Note: the PDK is modified. The flow below ran on ASAP7 with modified .lib files, in which the cells' delays, pin capacitances and power were randomly rescaled. The results are therefore not those of the original ASAP7. The other PDK files (.lef, .gds, wire RC) are unchanged.

File: config.mk
export PLATFORM = asap7
export DESIGN_NAME = unidade_controle
export DESIGN_NICKNAME = d
export VERILOG_FILES = /design/src/rtl/unidade_controle_pkg.sv /design/src/rtl/unidade_controle_op_decod.sv /design/src/rtl/unidade_controle.sv
export SDC_FILE = /design/constraint.sdc
export NUM_CORES = 1
export LEC_CHECK = 0
export BUFFER_PORTS_ARGS = -buffer_cell BUFx2_ASAP7_75t_R
export CORE_MARGIN = 1
export CORE_UTILIZATION = 50
export CORNER = TC
export DETAILED_ROUTE_END_ITERATION = 8
export PLACE_DENSITY = 0.79
export SYNTH_ARGS = -nofsm -noshare
export SYNTH_HDL_FRONTEND = slang
export SYNTH_HIERARCHICAL = 1
export SYNTH_MINIMUM_KEEP_SIZE = 0
export SYNTH_SLANG_ARGS = --single-unit
export TC_NLDM_LIB_FILES = /design/modified/asap7sc7p5t_AO_RVT_TT_nldm_211120.lib /design/modified/asap7sc7p5t_INVBUF_RVT_TT_nldm_220122.lib /design/modified/asap7sc7p5t_OA_RVT_TT_nldm_211120.lib /design/modified/asap7sc7p5t_SIMPLE_RVT_TT_nldm_211120.lib /design/modified/asap7sc7p5t_SEQ_RVT_TT_nldm_220123.lib
File: constraint.sdc
# times in ps, capacitances in fF
create_clock -name clk -period 310 [get_ports clk]
set_clock_uncertainty 10 [all_clocks]
set_input_delay 15.5 -clock clk [delete_from_list [all_inputs] [get_ports clk]]
set_output_delay 15.5 -clock clk [all_outputs]
set_load 1 [all_outputs]
File: src/rtl/unidade_controle_pkg.sv
// Shared definitions for the ALU control unit: opcodes, FSM states and instruction field layout.
// Pure declarations, no logic.
package unidade_controle_pkg;

  localparam int INSTR_W = 12;
  localparam int FIELD_W = 4;
  localparam int OP_MSB  = 11;
  localparam int A_MSB   = 7;
  localparam int B_MSB   = 3;

  localparam logic [3:0] OP_ADD = 4'b0001;
  localparam logic [3:0] OP_SUB = 4'b0010;
  localparam logic [3:0] OP_MUL = 4'b0011;
  localparam logic [3:0] OP_AND = 4'b0100;
  localparam logic [3:0] OP_OR  = 4'b0101;
  localparam logic [3:0] OP_XOR = 4'b0110;
  localparam logic [3:0] OP_DIV = 4'b0111;

  typedef enum logic [1:0] {
    IDLE = 2'd0,
    EXEC = 2'd1,
    CAPT = 2'd2,
    DONE = 2'd3
  } state_t;

endpackage

File: src/rtl/unidade_controle_op_decod.sv
// Opcode legality check: ADD through DIV are legal, everything else is rejected.
// Purely combinational, zero latency, no flow control.
module op_decod
  import unidade_controle_pkg::*;
(
  input  logic [3:0] op,
  output logic       legal
);

  assign legal = (op >= OP_ADD) && (op <= OP_DIV);

endmodule

File: src/rtl/unidade_controle.sv
// Sequences one instruction at a time to an external registered ALU and holds its result for a consumer.
// Result valid 3 cycles after accept (1 for illegal ops); res_ready low holds DONE and blocks new instructions.
module unidade_controle
  import unidade_controle_pkg::*;
#(
  parameter int OP_W  = 4,
  parameter int RES_W = 9
) (
  input  logic               clk,
  input  logic               rst,
  input  logic               instr_valid,
  input  logic [INSTR_W-1:0] instr,
  output logic               instr_ready,
  output logic [OP_W-1:0]    op_ula,
  output logic [OP_W-1:0]    a_ula,
  output logic [OP_W-1:0]    b_ula,
  input  logic [RES_W-1:0]   out_ula,
  input  logic               sinal,
  output logic               res_valid,
  input  logic               res_ready,
  output logic [RES_W-1:0]   res,
  output logic               res_sinal,
  output logic               res_err,
  output logic               busy,
  output logic [7:0]         n_exec
);

  state_t          state;
  logic [OP_W-1:0] op_in;
  logic [OP_W-1:0] a_in;
  logic [OP_W-1:0] b_in;
  logic            legal;

  assign op_in = instr[OP_MSB -: OP_W];
  assign a_in  = instr[A_MSB -: OP_W];
  assign b_in  = instr[B_MSB -: OP_W];

  op_decod u_op_decod (
    .op    (op_in),
    .legal (legal)
  );

  assign instr_ready = (state == IDLE);
  assign busy        = (state != IDLE);
  assign res_valid   = (state == DONE);

  always_ff @(posedge clk) begin
    if (rst) begin
      state     <= IDLE;
      op_ula    <= '0;
      a_ula     <= '0;
      b_ula     <= '0;
      res       <= '0;
      res_sinal <= 1'b0;
      res_err   <= 1'b0;
      n_exec    <= '0;
    end else begin
      case (state)
        IDLE: begin
          if (instr_valid) begin
            a_ula <= a_in;
            b_ula <= b_in;
            if (legal) begin
              op_ula <= op_in;
              state  <= EXEC;
            end else begin
              // Illegal ops never reach the ALU; the error result is ready immediately.
              op_ula    <= '0;
              res       <= '0;
              res_sinal <= 1'b0;
              res_err   <= 1'b1;
              state     <= DONE;
            end
          end
        end
        EXEC: begin
          state <= CAPT;
        end
        CAPT: begin
          res       <= out_ula;
          res_sinal <= sinal;
          res_err   <= 1'b0;
          op_ula    <= '0;
          a_ula     <= '0;
          b_ula     <= '0;
          state     <= DONE;
        end
        DONE: begin
          if (res_ready) begin
            // Operands of an illegal op are still latched here; clear them so IDLE drives zeros.
            n_exec <= n_exec + 8'd1;
            op_ula <= '0;
            a_ula  <= '0;
            b_ula  <= '0;
            state  <= IDLE;
          end
        end
        default: state <= IDLE;
      endcase
    end
  end

endmodule
File: asap7_excerpts/config.mk
# Some lines of asap7/config.mk
# A value set with ?= is a default, which the design's own settings replace.
export DONT_USE_CELLS          = *x1p*_ASAP7* *xp*_ASAP7*
export DONT_USE_CELLS          += SDF* ICG*
export IO_PLACER_H             ?= M4
export IO_PLACER_V             ?= M5
export MIN_ROUTING_LAYER       ?= M2
export MIN_CLK_ROUTING_LAYER   ?= M4
export MAX_ROUTING_LAYER       ?= M7
File: asap7_excerpts/tech.lef
# Some lines of asap7/lef/asap7_tech_1x_201209.lef
LAYER M2
  TYPE ROUTING ;
  DIRECTION HORIZONTAL ;
  WIDTH 0.018 ;
  PITCH 0.045 0.036 ;
END M2
LAYER M3
  TYPE ROUTING ;
  DIRECTION VERTICAL ;
  PITCH 0.036 ;
  WIDTH 0.018 ;
END M3
LAYER M4
  TYPE ROUTING ;
  DIRECTION HORIZONTAL ;
  PITCH 0.048 ;
  WIDTH 0.024 ;
END M4
LAYER M5
  TYPE ROUTING ;
  DIRECTION VERTICAL ;
  PITCH 0.048 ;
  WIDTH 0.024 ;
END M5
LAYER M6
  TYPE ROUTING ;
  DIRECTION HORIZONTAL ;
  PITCH 0.064 ;
  WIDTH 0.032 ;
END M6
LAYER M7
  TYPE ROUTING ;
  DIRECTION VERTICAL ;
  PITCH 0.064 ;
  WIDTH 0.032 ;
  TYPE ROUTING ;
  DIRECTION VERTICAL ;
END M7
# Some lines of asap7/lef/asap7sc7p5t_28_R_1x_220121a.lef
SITE asap7sc7p5t
  CLASS CORE ;
  SIZE 0.054 BY 0.270 ;
END asap7sc7p5t
File: asap7_excerpts/setRC.tcl
# Some lines of asap7/setRC.tcl
# Resistance in kohm and capacitance in fF, per um of wire. Final timing uses extracted values instead.
set_layer_rc -layer M2 -resistance 4.62311E-02 -capacitance 1.84542E-01
set_layer_rc -layer M3 -resistance 3.63251E-02 -capacitance 1.53955E-01
set_layer_rc -layer M4 -resistance 2.03083E-02 -capacitance 1.89434E-01
set_layer_rc -layer M5 -resistance 1.93005E-02 -capacitance 1.71593E-01
set_layer_rc -layer M6 -resistance 1.18619E-02 -capacitance 1.76146E-01
set_layer_rc -layer M7 -resistance 1.25311E-02 -capacitance 1.47030E-01
set_wire_rc -signal -resistance 3.23151E-02 -capacitance 1.73323E-01
set_wire_rc -clock -resistance 5.13971E-02 -capacitance 1.44549E-01
File: asap7_excerpts/modified/cells.lib
/* Modified .lib (not the original ASAP7 values) */
/* An excerpt, not the whole library; the values are the modified ones that the flow read. Cells:
   for some kinds of gate, the type with the most instances after synthesis of run 1. It also covers
   part of the worst setup path after layout of run 1. Delay tables are given for some arcs of that
   path, cut to the rows and columns near its slews and loads. Further tables are examples, with
   their first few index points only. All files have the units and conditions of the first. Other
   cells, attributes and tables are omitted. */
/* /design/modified/asap7sc7p5t_AO_RVT_TT_nldm_211120.lib (modified) */
library (asap7sc7p5t_AO_RVT_TT_nldm_211120) {
  delay_model : table_lookup;
  capacitive_load_unit (1,ff);
  leakage_power_unit : "1pW";
  time_unit : "1ps";
  voltage_unit : "1V";
  nom_voltage : 0.7;
  lu_table_template (delay_template_7x7_x1) {
    variable_1 : input_net_transition;
    variable_2 : total_output_net_capacitance;
  }
  power_lut_template (power_template_7x7_x1) {
    variable_1 : input_transition_time;
    variable_2 : total_output_net_capacitance;
  }
  cell (AOI21x1_ASAP7_75t_R) {
    area : 0.11664;
    leakage_power () {
      value : 137.116;
    }
    pin (Y) {
      direction : output;
      function : "(!A1 * !B) + (!A2 * !B)";
      timing () {
        related_pin : "A2";
        timing_sense : negative_unate;
        timing_type : combinational;
        cell_rise (delay_template_7x7_x1) {
          index_1 ("5, 10, 20");
          index_2 ("0.72, 1.44, 2.88");
          values ( \
            "10.1509, 12.9517, 18.4973", \
            "11.5085, 14.3438, 19.8957", \
            "13.9751, 16.998, 22.589" \
          );
        }
      }
      internal_power () {
        related_pin : "B";
        when : "(!A1 * !A2)";
        rise_power (power_template_7x7_x1) {
          index_1 ("5, 10");
          index_2 ("0.36, 0.72, 1.44");
          values ( \
            "0.403315, 0.40959, 0.417248", \
            "0.39418, 0.401985, 0.409047" \
          );
        }
      }
    }
    pin (A1) {
      direction : input;
      capacitance : 1.57978;
      rise_capacitance : 1.56034;
      fall_capacitance : 1.57978;
    }
    pin (A2) {
      direction : input;
      capacitance : 1.36787;
      rise_capacitance : 1.36787;
      fall_capacitance : 1.3667;
    }
    pin (B) {
      direction : input;
      capacitance : 1.61081;
      rise_capacitance : 1.61081;
      fall_capacitance : 1.60801;
    }
  }
}
/* /design/modified/asap7sc7p5t_INVBUF_RVT_TT_nldm_220122.lib (modified) */
library (asap7sc7p5t_INVBUF_RVT_TT_nldm_211120) {
  lu_table_template (delay_template_7x7_x1) {
    variable_1 : input_net_transition;
    variable_2 : total_output_net_capacitance;
  }
  power_lut_template (power_template_7x7_x1) {
    variable_1 : input_transition_time;
    variable_2 : total_output_net_capacitance;
  }
  cell (BUFx2_ASAP7_75t_R) {
    area : 0.0729;
    leakage_power () {
      value : 180.082;
    }
    pin (Y) {
      direction : output;
      function : "A";
      timing () {
        related_pin : "A";
        timing_sense : positive_unate;
        timing_type : combinational;
        cell_rise (delay_template_7x7_x1) {
          index_1 ("5, 10");
          index_2 ("1.44, 2.88");
          values ( \
            "13.0257, 15.576", \
            "14.393, 16.8897" \
          );
        }
      }
    }
    pin (A) {
      direction : input;
      capacitance : 0.502222;
      rise_capacitance : 0.502222;
      fall_capacitance : 0.502176;
    }
  }
  cell (INVx1_ASAP7_75t_R) {
    area : 0.04374;
    leakage_power () {
      value : 56.2747;
    }
    pin (Y) {
      direction : output;
      function : "!A";
      timing () {
        related_pin : "A";
        timing_sense : negative_unate;
        timing_type : combinational;
        cell_rise (delay_template_7x7_x1) {
          index_1 ("5, 10, 20");
          index_2 ("0.72, 1.44, 2.88");
          values ( \
            "4.42058, 6.2984, 9.96832", \
            "5.56759, 7.43418, 11.0803", \
            "7.41965, 9.7719, 13.5453" \
          );
        }
      }
      internal_power () {
        related_pin : "A";
        rise_power (power_template_7x7_x1) {
          index_1 ("5, 10, 20");
          index_2 ("0.72, 1.44, 2.88");
          values ( \
            "0.147107, 0.150956, 0.153556", \
            "0.140647, 0.144278, 0.14539", \
            "0.138382, 0.140677, 0.14524" \
          );
        }
      }
    }
    pin (A) {
      direction : input;
      capacitance : 0.700519;
      rise_capacitance : 0.700519;
      fall_capacitance : 0.700201;
    }
  }
}
/* /design/modified/asap7sc7p5t_OA_RVT_TT_nldm_211120.lib (modified) */
library (asap7sc7p5t_OA_RVT_TT_nldm_211120) {
  lu_table_template (delay_template_7x7_x1) {
    variable_1 : input_net_transition;
    variable_2 : total_output_net_capacitance;
  }
  cell (OA33x2_ASAP7_75t_R) {
    area : 0.1458;
    leakage_power () {
      value : 288.737;
    }
    pin (Y) {
      direction : output;
      function : "(A1 * B1) + (A1 * B2) + (A1 * B3) + (A2 * B1) + (A2 * B2) + (A2 * B3) + (A3 * B1) + (A3 * B2) + (A3 * B3)";
      timing () {
        related_pin : "A1";
        timing_sense : positive_unate;
        timing_type : combinational;
        cell_rise (delay_template_7x7_x1) {
          index_1 ("5, 10");
          index_2 ("1.44, 2.88, 5.76");
          values ( \
            "27.1688, 31.171, 37.9636", \
            "28.5174, 32.5071, 39.3113" \
          );
        }
      }
    }
    pin (A1) {
      direction : input;
      capacitance : 0.727212;
      rise_capacitance : 0.725673;
      fall_capacitance : 0.727212;
    }
    pin (A2) {
      direction : input;
      capacitance : 0.68502;
      rise_capacitance : 0.684783;
      fall_capacitance : 0.68502;
    }
    pin (A3) {
      direction : input;
      capacitance : 0.776122;
      rise_capacitance : 0.776122;
      fall_capacitance : 0.764678;
    }
    pin (B1) {
      direction : input;
      capacitance : 0.773895;
      rise_capacitance : 0.764508;
      fall_capacitance : 0.773895;
    }
    pin (B2) {
      direction : input;
      capacitance : 0.746563;
      rise_capacitance : 0.737609;
      fall_capacitance : 0.746563;
    }
    pin (B3) {
      direction : input;
      capacitance : 0.824946;
      rise_capacitance : 0.824946;
      fall_capacitance : 0.82493;
    }
  }
}
/* /design/modified/asap7sc7p5t_SIMPLE_RVT_TT_nldm_211120.lib (modified) */
library (asap7sc7p5t_SIMPLE_RVT_TT_nldm_211120) {
  lu_table_template (delay_template_7x7_x1) {
    variable_1 : input_net_transition;
    variable_2 : total_output_net_capacitance;
  }
  cell (AND2x2_ASAP7_75t_R) {
    area : 0.08748;
    leakage_power () {
      value : 131.812;
    }
    pin (Y) {
      direction : output;
      function : "(A * B)";
      timing () {
        related_pin : "A";
        timing_sense : positive_unate;
        timing_type : combinational;
        cell_rise (delay_template_7x7_x1) {
          index_1 ("5, 10, 20");
          index_2 ("1.44, 2.88, 5.76");
          values ( \
            "16.0897, 19.0566, 24.2114", \
            "17.0927, 20.0506, 25.2252", \
            "19.0042, 21.9571, 27.1185" \
          );
        }
      }
    }
    pin (A) {
      direction : input;
      capacitance : 0.541325;
      rise_capacitance : 0.541325;
      fall_capacitance : 0.526515;
    }
    pin (B) {
      direction : input;
      capacitance : 0.589481;
      rise_capacitance : 0.589148;
      fall_capacitance : 0.589481;
    }
  }
  cell (NAND2x1_ASAP7_75t_R) {
    area : 0.08748;
    leakage_power () {
      value : 82.112;
    }
    pin (Y) {
      direction : output;
      function : "(!A) + (!B)";
      timing () {
        related_pin : "A";
        timing_sense : negative_unate;
        timing_type : combinational;
        cell_rise (delay_template_7x7_x1) {
          index_1 ("5, 10");
          index_2 ("0.72, 1.44, 2.88");
          values ( \
            "7.67905, 9.87256, 14.1509", \
            "8.94845, 11.214, 15.478" \
          );
        }
      }
    }
    pin (A) {
      direction : input;
      capacitance : 1.12881;
      rise_capacitance : 1.12881;
      fall_capacitance : 1.08753;
    }
    pin (B) {
      direction : input;
      capacitance : 1.12898;
      rise_capacitance : 1.12728;
      fall_capacitance : 1.12898;
    }
  }
  cell (NOR2x1_ASAP7_75t_R) {
    area : 0.08748;
    leakage_power () {
      value : 70.574;
    }
    pin (Y) {
      direction : output;
      function : "(!A * !B)";
      timing () {
        related_pin : "A";
        timing_sense : negative_unate;
        timing_type : combinational;
        cell_rise (delay_template_7x7_x1) {
          index_1 ("5, 10, 20");
          index_2 ("0.72, 1.44, 2.88");
          values ( \
            "6.36236, 8.28569, 12.0747", \
            "7.39311, 9.33163, 13.1403", \
            "9.02966, 11.1867, 15.0158" \
          );
        }
      }
    }
    pin (A) {
      direction : input;
      capacitance : 1.12152;
      rise_capacitance : 1.07939;
      fall_capacitance : 1.12152;
    }
    pin (B) {
      direction : input;
      capacitance : 1.13924;
      rise_capacitance : 1.13924;
      fall_capacitance : 1.13648;
    }
  }
  cell (OR3x1_ASAP7_75t_R) {
    area : 0.08748;
    leakage_power () {
      value : 122.495;
    }
    pin (Y) {
      direction : output;
      function : "(A) + (B) + (C)";
      timing () {
        related_pin : "B";
        timing_sense : positive_unate;
        timing_type : combinational;
        cell_fall (delay_template_7x7_x1) {
          index_1 ("20, 40, 80");
          index_2 ("1.44, 2.88");
          values ( \
            "32.8255, 38.4632", \
            "37.1233, 42.8073", \
            "43.7068, 49.5906" \
          );
        }
      }
    }
    pin (A) {
      direction : input;
      capacitance : 0.579679;
      rise_capacitance : 0.579679;
      fall_capacitance : 0.577624;
    }
    pin (B) {
      direction : input;
      capacitance : 0.542001;
      rise_capacitance : 0.530908;
      fall_capacitance : 0.542001;
    }
    pin (C) {
      direction : input;
      capacitance : 0.542281;
      rise_capacitance : 0.530154;
      fall_capacitance : 0.542281;
    }
  }
  cell (OR4x1_ASAP7_75t_R) {
    area : 0.10206;
    pin (Y) {
      direction : output;
      function : "(A) + (B) + (C) + (D)";
      timing () {
        related_pin : "B";
        timing_sense : positive_unate;
        timing_type : combinational;
        cell_fall (delay_template_7x7_x1) {
          index_1 ("20, 40");
          index_2 ("0.72, 1.44");
          values ( \
            "35.6595, 39.524", \
            "40.0681, 43.9195" \
          );
        }
      }
      timing () {
        related_pin : "D";
        timing_sense : positive_unate;
        timing_type : combinational;
        cell_fall (delay_template_7x7_x1) {
          index_1 ("10, 20");
          index_2 ("5.76, 11.52");
          values ( \
            "56.4233, 75.1441", \
            "58.2071, 76.931" \
          );
        }
      }
    }
    pin (A) {
      direction : input;
      capacitance : 0.584252;
      rise_capacitance : 0.584252;
      fall_capacitance : 0.580648;
    }
    pin (B) {
      direction : input;
      capacitance : 0.540818;
      rise_capacitance : 0.530253;
      fall_capacitance : 0.540818;
    }
    pin (C) {
      direction : input;
      capacitance : 0.536821;
      rise_capacitance : 0.526288;
      fall_capacitance : 0.536821;
    }
    pin (D) {
      direction : input;
      capacitance : 0.555887;
      rise_capacitance : 0.543696;
      fall_capacitance : 0.555887;
    }
  }
  cell (XNOR2x2_ASAP7_75t_R) {
    area : 0.16038;
    leakage_power () {
      value : 203.422;
    }
    pin (Y) {
      direction : output;
      function : "(A * B) + (!A * !B)";
      timing () {
        related_pin : "A";
        timing_sense : positive_unate;
        timing_type : combinational;
        when : "B";
        cell_rise (delay_template_7x7_x1) {
          index_1 ("5, 10");
          index_2 ("1.44, 2.88, 5.76");
          values ( \
            "13.4065, 15.669, 19.5545", \
            "14.1133, 16.3756, 20.2618" \
          );
        }
      }
    }
    pin (A) {
      direction : input;
      capacitance : 1.18664;
      rise_capacitance : 1.18144;
      fall_capacitance : 1.18664;
    }
    pin (B) {
      direction : input;
      capacitance : 1.14722;
      rise_capacitance : 1.14722;
      fall_capacitance : 1.01964;
    }
  }
}
/* /design/modified/asap7sc7p5t_SEQ_RVT_TT_nldm_220123.lib (modified) */
library (asap7sc7p5t_SEQ_RVT_TT_nldm_220123) {
  lu_table_template (delay_template_7x7) {
    variable_1 : input_net_transition;
    variable_2 : total_output_net_capacitance;
  }
  power_lut_template (passive_power_template_7x1) {
    variable_1 : input_transition_time;
  }
  cell (DFFHQNx1_ASAP7_75t_R) {
    area : 0.2916;
    leakage_power () {
      value : 282.577;
    }
    pin (QN) {
      direction : output;
      function : "IQN";
      timing () {
        related_pin : "CLK";
        timing_sense : non_unate;
        timing_type : rising_edge;
        cell_fall (delay_template_7x7) {
          index_1 ("20, 40, 80");
          index_2 ("2.88, 5.76");
          values ( \
            "51.803, 61.8711", \
            "56.3615, 66.4313", \
            "62.6318, 72.7078" \
          );
        }
      }
    }
    pin (CLK) {
      direction : input;
      capacitance : 0.631399;
      rise_capacitance : 0.631041;
      fall_capacitance : 0.631399;
      internal_power () {
        when : "(!D * !QN)";
        fall_power (passive_power_template_7x1) {
          index_1 ("5, 10");
          values ( \
            "0.768942, 0.764343" \
          );
        }
      }
    }
    pin (D) {
      direction : input;
      capacitance : 0.743233;
      rise_capacitance : 0.743233;
      fall_capacitance : 0.739089;
    }
    ff (IQN,IQNN) {
      clocked_on : "CLK";
      next_state : "!D";
    }
  }
}
# results with the modified .lib
# Cells and area after synthesis of run 1, for the excerpt's cell types
[synth_cells_by_type] cell_type="INVx1" count=51 area_um2=2.231
[synth_cells_by_type] cell_type="DFFHQNx1" count=33 area_um2=9.623
[synth_cells_by_type] cell_type="AOI21x1" count=15 area_um2=1.750
[synth_cells_by_type] cell_type="NAND2x1" count=12 area_um2=1.050
[synth_cells_by_type] cell_type="BUFx2" count=10 area_um2=0.729
[synth_cells_by_type] cell_type="OR3x1" count=9 area_um2=0.787
[synth_cells_by_type] cell_type="OA33x2" count=8 area_um2=1.166
[synth_cells_by_type] cell_type="NOR2x1" count=8 area_um2=0.700
[synth_cells_by_type] cell_type="AND2x2" count=5 area_um2=0.437
[synth_cells_by_type] cell_type="OR4x1" count=3 area_um2=0.306
[synth_cells_by_type] cell_type="XNOR2x2" count=2 area_um2=0.321
[synth_cells_by_type] cell_type="other types (11)" count=36 area_um2=3.835
[synth_cells_by_type] cell_type="total" count=192 area_um2=22.934

# Slew, load and delay along the final worst setup path of run 1
# Extracted parasitics: loads include the wires, and delays are computed at the effective capacitance, not at the whole load.
[layout_launch] kind="register to register" launch_clk_at_ps=39.3
[layout_path_arcs] cell_type="DFFHQNx1" pins="CLK -> QN" edges="rise -> fall" wire_delay_in_ps=0.0 input_slew_ps=26.7 load_fF=3.95 arc_delay_ps=57.0
[layout_path_arcs] cell_type="OR4x1" pins="B -> Y" edges="fall -> fall" wire_delay_in_ps=0.2 input_slew_ps=35.0 load_fF=0.81 arc_delay_ps=39.4
[layout_path_arcs] cell_type="OR4x1" pins="D -> Y" edges="fall -> fall" wire_delay_in_ps=0.1 input_slew_ps=13.9 load_fF=6.30 arc_delay_ps=58.6
[layout_path_arcs] cell_type="OR3x1" pins="B -> Y" edges="fall -> fall" wire_delay_in_ps=0.4 input_slew_ps=50.4 load_fF=1.54 arc_delay_ps=39.2
[layout_path_arcs] cell_type="AOI21x1" pins="A2 -> Y" edges="fall -> rise" wire_delay_in_ps=0.1 input_slew_ps=17.5 load_fF=0.79 arc_delay_ps=13.7
[layout_path_end] arrival_ps=248.0 required_ps=326.6 setup_slack_ps=78.6

# results with the modified .lib
==> impl_metrics.env, run 1 <==
export IMPL_fin_setup_tns_ps=0
export IMPL_fp_coreArea_um2=43.4
export IMPL_clock_path_buffers=2
export IMPL_peakVddDrop_mv=2.49
export IMPL_synth_comb_area_leader="compound AO/OA/AOI/OAI gates"
export IMPL_drive_above_1_share_pct=44.5
export IMPL_via_per_inst=5.60
export IMPL_rrSetupSlack_ps=79
export IMPL_synth_avg_cell_area_um2=0.119
export IMPL_drtIter0Drc=77
export IMPL_cts_sinks=33
export IMPL_die_h_um=8.77
export IMPL_required_ps=327
export IMPL_grt_pass1_wl_um=760
export IMPL_worstPathArrival_ps=248
export IMPL_fill_cells=236
export IMPL_slowest_delay_ps=59
export IMPL_worstSetupPathType="flip-flop to flip-flop"
export IMPL_slowest_stage="OR4x1"
export IMPL_fp_dieArea_um2=76.9
export IMPL_regToRegEndpoint="n_exec[7]"
export IMPL_cp_num_cells=4
export IMPL_endpoint_kind="flip-flop"
export IMPL_maxClockFrequency_mhz=4320
export IMPL_holdPathStages=4
export IMPL_pin_count=60
export IMPL_crit_path_start="n_exec[2]"
export IMPL_grt_pass1_vias=1904
export IMPL_area_growth_synth_to_final_pct=35.2
export IMPL_nNetsFinal=308
export IMPL_finalCritPeriodShare_pct=74.7
export IMPL_synthCells=192
export IMPL_ys_types=22
export IMPL_hold_class="primary input to flip-flop"
export IMPL_grt_remaining_overflow=0
export IMPL_ys_seq_area_share_pct=42.0
export IMPL_worst_path_buf_inv=0
export IMPL_numPortBuffers=59
export IMPL_cts_tree="built"
export IMPL_route_antenna_remaining_nets=0
export IMPL_start_kind="flip-flop"
export IMPL_drc=0
export IMPL_drv_cap=0
export IMPL_dpl_hpwl_um=317
export IMPL_via_count=1855
export IMPL_wl_per_cell_um=1.36
export IMPL_r2r_start="n_exec[2]"
export IMPL_cts_made_buffers=5
export IMPL_synth_seq_cells=33
export IMPL_synth_xor_area_share_pct=1.40
export IMPL_clkLatencyLatePin_ps=39
export IMPL_postCtsSetupBuffers=0
export IMPL_routed_wl_um=450
export IMPL_path_max_fanout=6
export IMPL_grt_max_degree=25
export IMPL_diodes=0
export IMPL_hold_viol=0
export IMPL_initial_core_util_pct=52.9
export IMPL_relSlewSlack_pct=56.1
export IMPL_dieWidth_um=8.77
export IMPL_crit_top_cell="OR4x1"
export IMPL_clk_pin_slew_worst_paths_ps=29
export IMPL_synth_cell_area_um2=22.9
export IMPL_syn_nets=218
export IMPL_leakage_nw=33.6
export IMPL_crit_chain="OR4x1 > OR4x1 > OR3x1 > AOI21x1"
export IMPL_fin_util_pct=71.4
export IMPL_crit_end="n_exec[7]"
export IMPL_ys_warn_count=33
export IMPL_rsz0062_at_grt="no"
export IMPL_num_rows=24
export IMPL_synth_compound_area_share_pct=22.2
export IMPL_power_density_mw_per_mm2=12400
export IMPL_status="finished clean"
export IMPL_ctsResizeCount=0
export IMPL_htree_levels=2
export IMPL_track_usage_pct=7.69
export IMPL_dr_pass1_iters=4
export IMPL_synthSimpleGateAreaFrac_pct=20.3
export IMPL_path_delay_family="simple AND/OR/NAND/NOR gates"
export IMPL_root_buffer="BUFx2"
export IMPL_period_needed_ps=231
export IMPL_setup_violations=0
export IMPL_worst_r2r_cell_count=4
export IMPL_synthAdderAreaFrac_pct=0
export IMPL_final_max_slew_viol_count=0
export IMPL_place_congestion=0.504
export IMPL_tightest_slew_ps=141
==> metal layers <==
layer  share of wire (%)  GRT usage [%]  routed length (um)
M2                    35           15.0                 158
M4                   9.3           4.02                  42
M6                     0              0                   0
M7                     0              0                   0
M5                    10           4.94                  45
M3                    45           14.1                 204
==> through the flow <==
stage                     cells  area, um2  total power, mW  hold WS [ps]  setup WS [ps]
after CTS                   331       31.0            0.385          3.38           80.1
after global routing        331       31.0            0.392          2.12           73.3
after detailed placement    290       27.9            0.263          29.6           84.3
after global placement      290       27.9            0.263          29.1           88.3
final                       331       31.0            0.384          3.40           78.6
after floorplan             192       22.9            0.242          15.4           98.9
==> synthesized netlist by cell type (all sizes together) <==
library cell / n / area share (%)
AOI21: 15 / 7.6
AO21: 13 / 5.0
OR3: 9 / 3.4
OA21: 1 / 0.45
OA211: 3 / 1.5
OAI21: 5 / 2.5
OR2: 2 / 1.1
AND2: 6 / 2.5
BUF: 12 / 4.5
OR4: 3 / 1.3
OA33: 8 / 5.1
DFFHQN: 33 / 42
AND5: 4 / 2.0
AND3: 4 / 1.5
NOR2: 8 / 3.1
XNOR2: 2 / 1.4
INV: 51 / 9.7
NAND2: 13 / 5.2
==> placed cells by master, fill, tap and decap left out <==
cell type / n
BUFx2: 97
INVx1: 51
DFFHQNx1: 33
AOI21x1: 15
AO21x1: 13
NAND2x1: 12
OR3x1: 9
OA33x2: 8
NOR2x1: 8
OAI21x1: 5
AND2x2: 5
AND5x1: 4
AND3x1: 4
OR4x1: 3
OA211x2: 3
BUFx5: 3
BUFx3: 3
XNOR2x2: 2
OR2x6: 1
NAND2x2: 1
OA21x2: 1
OR2x2: 1
AND2x4: 1
==> layout make-up <==
type / instances / area (um2) / share of cell area, %
well taps: 48 / 1.40 / 4.52
flip-flops and latches: 33 / 9.62 / 31.0
multi-input cells: 96 / 10.1 / 32.5
repair buffers: 95 / 6.97 / 22.5
clock buffers: 8 / 0.714 / 2.30
inverters: 51 / 2.23 / 7.20
==> worst min-delay path by stage <==
stage	start	to	slack, ps
3_3_place_gp	out_ula[0]	res[0]	29
2_1_floorplan	out_ula[6]	res[6]	15
6_report	instr_valid	op_ula[3]	3
5_1_grt	instr_valid	op_ula[0]	2
4_1_cts	instr[3]	b_ula[3]	3
3_5_place_dp	out_ula[4]	res[4]	30
==> report_power, final <==
part	internal, mW	switching [mW]	leakage, nW
clock network	0.0680	0.0489	1.06
logic	0.0461	0.0375	23.5
registers	0.180	0.00371	9.00
total	0.294	0.0902	33.6
==> sequential cells by signal (all words and copies together) (netlist names) <==
signal	count
res_sinal	1
res_err	1
b_ula	4
state	2
op_ula	4
a_ula	4
n_exec	8
res	9
==> timing repair <==
item / CTS / global route
endpoints found under the hold margin: 23 / 0
hold buffers: 33 / 0
setup endpoints to repair: 0 / 0
==> tightest hold or removal path, stage by stage <==
cell and delay, ps:
BUFx2 16, AND5x1 20, INVx1 6, AOI21x1 9
==> kinds of logic after synthesis <==
| logic type | Yosys count |
|---|---|
| buf+inv | 63 |
| compound gates | 45 |
| flops | 33 |
| xor+xnor | 2 |
| simple gates | 49 |
Note: power is estimated with default switching activity, not from simulation.
==> run 2, diff against run 1 <==
--- a/config.mk
+++ b/config.mk
@@ -5,12 +5,13 @@
 export SDC_FILE = /design/constraint.sdc
 export NUM_CORES = 1
 export LEC_CHECK = 0
+export ABC_AREA = 1
 export BUFFER_PORTS_ARGS = -buffer_cell BUFx2_ASAP7_75t_R
 export CORE_MARGIN = 1
 export CORE_UTILIZATION = 50
 export CORNER = TC
 export DETAILED_ROUTE_END_ITERATION = 8
-export PLACE_DENSITY = 0.79
+export PLACE_DENSITY = 0.77
 export SYNTH_ARGS = -nofsm -noshare
 export SYNTH_HDL_FRONTEND = slang
 export SYNTH_HIERARCHICAL = 1
==> constraint.sdc (replaced) <==
# times in ps, capacitances in fF
create_clock -name clk -period 225 [get_ports clk]
set_clock_uncertainty 10 [all_clocks]
set_input_delay 11.25 -clock clk [delete_from_list [all_inputs] [get_ports clk]]
set_output_delay 11.25 -clock clk [all_outputs]
set_load 1 [all_outputs]
# results with the modified .lib
==> run 2 against run 1 <==
Net effect: cell count grew 15%; first-iteration DRC count fell by 78%; largest cell class unchanged; critical path depth rose by 1; non-clock buffer count rose by 17.
==> impl_metrics.env, run 2 <==
export IMPL_largest_register_ffs=9
export IMPL_yosysMostFrequentCell="INVx1"
export IMPL_yosys_area_top_type="DFFHQNx1"
export IMPL_tightest_slew_ps=92.6
export IMPL_power_uw=595
export IMPL_worstSetupPathType="flip-flop to flip-flop"
export IMPL_place_ws_ps=22.2
export IMPL_layout_common_cells="BUFx2 (113), INVx1 (37), NOR2x1 (36)"
export IMPL_drive_above_1_share_pct=50.8
export IMPL_wl_m2_um=185
export IMPL_ys_warn_count=33
export IMPL_maxClockFrequency_mhz=4890
export IMPL_initial_core_util_pct=51.6
export IMPL_synth_avg_cell_area_um2=0.128
export IMPL_num_rows=27
export IMPL_route_antenna_remaining_nets=0
export IMPL_start_kind="flip-flop"
export IMPL_grt_pass1_vias=2124
export IMPL_pin_count=60
export IMPL_power_density_mw_per_mm2=16000
export IMPL_nNetsFinal=352
export IMPL_required_ps=245
export IMPL_hold_class="primary input to flip-flop"
export IMPL_worstPathArrival_ps=225
export IMPL_via_count=1986
export IMPL_reg_top3="res (9), n_exec (8)"
export IMPL_m3_length_um=243
export IMPL_cts_sinks=33
export IMPL_drtIter0Drc=17
export IMPL_synthTopCellsByCount="INVx1 (37), NOR2x1 (36), DFFHQNx1 (33), NOR3x1 (24), NOR2x2 (20)"
export IMPL_numPortBuffers=59
export IMPL_finalCritPeriodShare_pct=90.8
export IMPL_final_common_cell="BUFx2"
export IMPL_hold_slack_ps=1.63
export IMPL_dr_pass1_iters=2
export IMPL_fp_coreArea_um2=53.9
export IMPL_place_area_um2=33.0
export IMPL_synthCells=217
export IMPL_grt_pass1_wl_um=854
export IMPL_routed_wl_um=507
export IMPL_dieWidth_um=9.46
export IMPL_path_max_fanout=12
export IMPL_dpl_hpwl_um=351
export IMPL_via_per_inst=5.21
export IMPL_synth_area_leaders="DFFHQNx1 (35%), NOR3x1 (14%), NOR2x1 (11%), NOR2x2 (10%), INVx1 (5.8%)"
export IMPL_cts_tree="built"
export IMPL_grt_max_degree=22
export IMPL_synth_seq_cells=33
export IMPL_ys_seq_area_share_pct=34.6
export IMPL_ys_types=22
export IMPL_layoutNonFillerInstCount=381
export IMPL_endpoint_kind="flip-flop"
export IMPL_rsz0062_at_grt="no"
export IMPL_setup_violations=0
export IMPL_clk_pin_slew_worst_paths_ps=33
export IMPL_fin_setup_tns_ps=0
export IMPL_root_buffer="BUFx2"
export IMPL_post_place_cells=324
export IMPL_leakage_nw=34.1
export IMPL_drv_cap=0
export IMPL_async_flop_share_pct=0
export IMPL_syn_nets=243
export IMPL_fp_dieArea_um2=89.5
export IMPL_clock_path_buffers=2
export IMPL_place_congestion=0.504
export IMPL_fin_util_pct=69.0
export IMPL_fin_ws_ps=20.7
export IMPL_cts_made_buffers=5
export IMPL_ctsResizeCount=0
export IMPL_period_needed_ps=204
export IMPL_regMostFlops="res"
export IMPL_synth_cell_area_um2=27.8
export IMPL_relSlewSlack_pct=71.1
export IMPL_die_h_um=9.46
export IMPL_diodes=0
export IMPL_dr_wl_m4_um=44
export IMPL_clkLatencyLatePin_ps=41
export IMPL_drc=0
export IMPL_hold_viol=0
export IMPL_wl_per_cell_um=1.33
export IMPL_status="finished clean"
export IMPL_synth_top_area_share_pct=34.6
export IMPL_ys_flop_type="DFFHQNx1"
export IMPL_track_usage_pct=7.45
export IMPL_peakVddDrop_mv=4.58
export IMPL_final_area_um2=37.2
export IMPL_htree_levels=2
export IMPL_grt_remaining_overflow=0
export IMPL_area_growth_synth_to_final_pct=33.7
export IMPL_final_max_slew_viol_count=0
## run 2: cell count changes after synthesis, moves of 13 or more
| cell | before | now |
|---|---|---|
| AND2x2 | 5 | 18 |
| NOR3x1 | 0 | 24 |
| NOR2x2 | 0 | 20 |
| INVx1 | 51 | 37 |
| NOR2x1 | 8 | 36 |
| AOI21x1 | 15 | 2 |
## run 2: power breakdown
group          switching, mW  total, mW  internal (mW)
clock                 0.0786      0.128         0.0494
combinational         0.0905      0.196          0.106
sequential            0.0104      0.271          0.260
total                  0.179      0.595          0.415
## run 2: metal layers
| layer | up-vias | global-route usage [%] | share of wire, % |
|---|---|---|---|
| M7 | - | 0 | 0 |
| M6 | 0 | 0 | 0 |
| M5 | 0 | 3.33 | 6.5 |
| M4 | 36 | 3.56 | 8.7 |
| M3 | 83 | 15.6 | 48 |
| M2 | 1002 | 13.7 | 36 |
| M1 | 865 | - | - |
## run 2: timing repair
action                                  in CTS  in global routing
hold endpoints to repair                    25                  0
hold buffers                                49                  0
setup buffers                                0                  0
endpoints found under the setup margin       0                  0
## run 2: worst max-delay path: stages (launching register included)
cell      delay [ps]
DFFHQNx1          77
NOR2x1            18
AND2x4            24
NOR2x2            34
NOR2x1            18
NOR3x1             9
## run 2: logic make-up after synthesis
| family | Yosys count | synth area share, % |
|---|---|---|
| AO/OA/AOI/OAI | 11 | 4.14 |
| flip-flops | 33 | 34.6 |
| buffers and inverters | 48 | 10.1 |
| AND/OR/NAND/NOR | 125 | 51.2 |
## run 2: layout make-up
class                      instances  area [um2]
clock inverter                     3       0.248
fill                             289        16.7
sequential                        33        9.62
multi-input combinational        136        15.4
timing repair buffer             112        8.28
inverter                          38        1.71
tap                               54        1.57
clock buffer                       5       0.365
## run 2: final timing paths
check	cells after the start	slack [ps]	to	start
setup / recovery	5	21	op_ula[1]	state[1]
hold / removal	5	2	op_ula[0]	res_ready
setup reg to reg	5	21	op_ula[1]	state[1]
hold reg to reg	3	38	op_ula[0]	op_ula[0]
==> run 3, diff against run 2 <==
==> constraint.sdc (replaced) <==
# times in ps, capacitances in fF
create_clock -name clk -period 225 [get_ports clk]
set_clock_uncertainty 10 [all_clocks]
set_input_delay 0 -clock clk [delete_from_list [all_inputs] [get_ports clk]]
set_output_delay 0 -clock clk [all_outputs]
set_load 1 [all_outputs]
# results with the modified .lib
==> run 3 against run 2 <==
Net effect: register-to-register slack worse by 11 ps; total power is 4.7% higher; combinational power is 14% higher; sequential power hardly changed; wire length is 7.1% higher; core utilization is 5.0 points higher; largest cell class unchanged.
==> impl_metrics.env, run 3 (synthesis gave the netlist of run 2 again) <==
export IMPL_worst_r2r_cell_count=6
export IMPL_period_needed_ps=215
export IMPL_drc=0
export IMPL_grt_pass1_wl_um=917
export IMPL_peakVddDrop_mv=4.29
export IMPL_largest_register_ffs=9
export IMPL_drive_above_1_share_pct=55.8
export IMPL_initial_core_util_pct=51.6
export IMPL_start_kind="flip-flop"
export IMPL_place_congestion=0.504
export IMPL_cts_sinks=33
export IMPL_fin_setup_tns_ps=0
export IMPL_drtIter0Drc=8
export IMPL_relSlewSlack_pct=71.2
export IMPL_layout_common_cells="BUFx2 (150), INVx1 (37), NOR2x1 (36)"
export IMPL_final_common_cell="BUFx2"
export IMPL_place_ws_ps=22.2
export IMPL_hold_class="primary input to flip-flop"
export IMPL_multi_input_area_um2=15.4
export IMPL_slowest_stage="DFFHQNx1"
export IMPL_final_seq_area_um2=9.62
export IMPL_diodes=0
export IMPL_endpoint_kind="flip-flop"
export IMPL_crit_top_cell="BUFx2"
export IMPL_grt_remaining_overflow=0
export IMPL_finalCritPeriodShare_pct=95.5
export IMPL_routed_wl_um=543
export IMPL_maxClockFrequency_mhz=4650
export IMPL_hold_viol=0
export IMPL_tightest_slew_ps=92.0
export IMPL_hold_slack_ps=5.83
export IMPL_via_count=2180
export IMPL_num_rows=27
export IMPL_r2r_start="state[1]"
export IMPL_clock_path_buffers=2
export IMPL_crit_end="res[5]"
export IMPL_ctsResizeCount=0
export IMPL_fp_coreArea_um2=53.9
export IMPL_dieWidth_um=9.46
export IMPL_htree_levels=2
export IMPL_rsz0062_at_grt="no"
export IMPL_fp_dieArea_um2=89.5
export IMPL_cts_made_buffers=5
export IMPL_setup_violations=0
export IMPL_pin_count=60
export IMPL_root_buffer="BUFx2"
export IMPL_slowest_delay_ps=77
export IMPL_area_growth_synth_to_final_pct=43.4
export IMPL_fin_ws_ps=10.0
export IMPL_die_h_um=9.46
export IMPL_wl_per_cell_um=1.30
export IMPL_crit_chain="NOR2x1 > NAND2x1 > BUFx2 > AND2x2 > NOR3x1 > BUFx2"
export IMPL_grt_max_degree=22
export IMPL_grt_pass1_vias=2290
export IMPL_cts_tree="built"
export IMPL_nNetsFinal=389
export IMPL_dpl_hpwl_um=351
export IMPL_regMostFlops="res"
export IMPL_final_max_slew_viol_count=0
export IMPL_track_usage_pct=7.98
export IMPL_dr_pass1_iters=3
export IMPL_fin_util_pct=74.0
export IMPL_power_density_mw_per_mm2=15600
export IMPL_path_max_fanout=11
export IMPL_worstSetupPathType="flip-flop to flip-flop"
export IMPL_drv_cap=0
export IMPL_clkLatencyLatePin_ps=41
export IMPL_route_antenna_remaining_nets=0
export IMPL_required_ps=256
export IMPL_numPortBuffers=59
export IMPL_rrSetupSlack_ps=10
export IMPL_leakage_nw=38.7
export IMPL_clk_pin_slew_worst_paths_ps=31
export IMPL_status="finished clean"
export IMPL_worstPathArrival_ps=246
export IMPL_via_per_inst=5.22
export IMPL_fill_cells=262
export IMPL_crit_path_start="state[1]"
export IMPL_regToRegEndpoint="res[5]"
export IMPL_reg_top3="res (9), n_exec (8)"
run 3: changes by cell type in the layout (fill, tap and decap cells not counted), sizes merged:
cell,delta
BUF,+37
run 3: worst min-delay path by stage:
stage	cells after the start	endpoint	startpoint	slack, ps
after global routing	5	state[1]	instr_valid	5
after floorplan	3	a_ula[2]	instr[6]	8
after global placement	4	a_ula[2]	instr[6]	21
after detailed placement	4	a_ula[0]	instr[4]	22
final	5	state[1]	instr_valid	6
after CTS	5	state[1]	instr_valid	5
run 3: cell type report:
type                    instances  share of cell area, %
multi-input cells             136                   38.6
repair buffers                149                   27.5
flip-flops and latches         33                   24.1
inverters                      38                   4.28
well taps                      54                   3.95
clock buffers                   5                  0.914
clock inverters                 3                  0.621
run 3: power by group:
part | internal [mW] | switching [mW] | total, mW
logic | 0.128 | 0.0949 | 0.223
registers | 0.260 | 0.0105 | 0.271
clock network | 0.0494 | 0.0788 | 0.128
run 3: worst max-delay path, delay by kind of cell, from the launching register on:
kind,cells,cell delay (ps)
simple gates,4,92
buf+inv,2,31
flops,1,77
run 3: metal layers:
layer  routed length (um)  GRT usage [%]  vias up  share of wire (%)
M1                      -              -      939                  -
M2                    200           15.2     1105                 37
M3                    263           16.8      100                 48
M4                     48           3.33       36                8.8
M5                     31           3.48        0                5.7
M6                      0              0        0                  0
M7                      0              0        -                  0
run 3: through the flow:
stage          instance area [um2]  power (mW)  instances
4_1_cts                       39.9       0.623        418
5_1_grt                       39.9       0.637        418
3_3_place_gp                  33.0       0.448        324
2_1_floorplan                 27.8       0.413        217
6_report                      39.9       0.622        418
3_5_place_dp                  33.0       0.450        324
run 3: repair_timing:
action | in CTS | in global routing
setup buffers | 0 | 0
hold buffers | 86 | 0
hold endpoints to repair | 30 | 0
setup endpoints to repair | 0 | 0
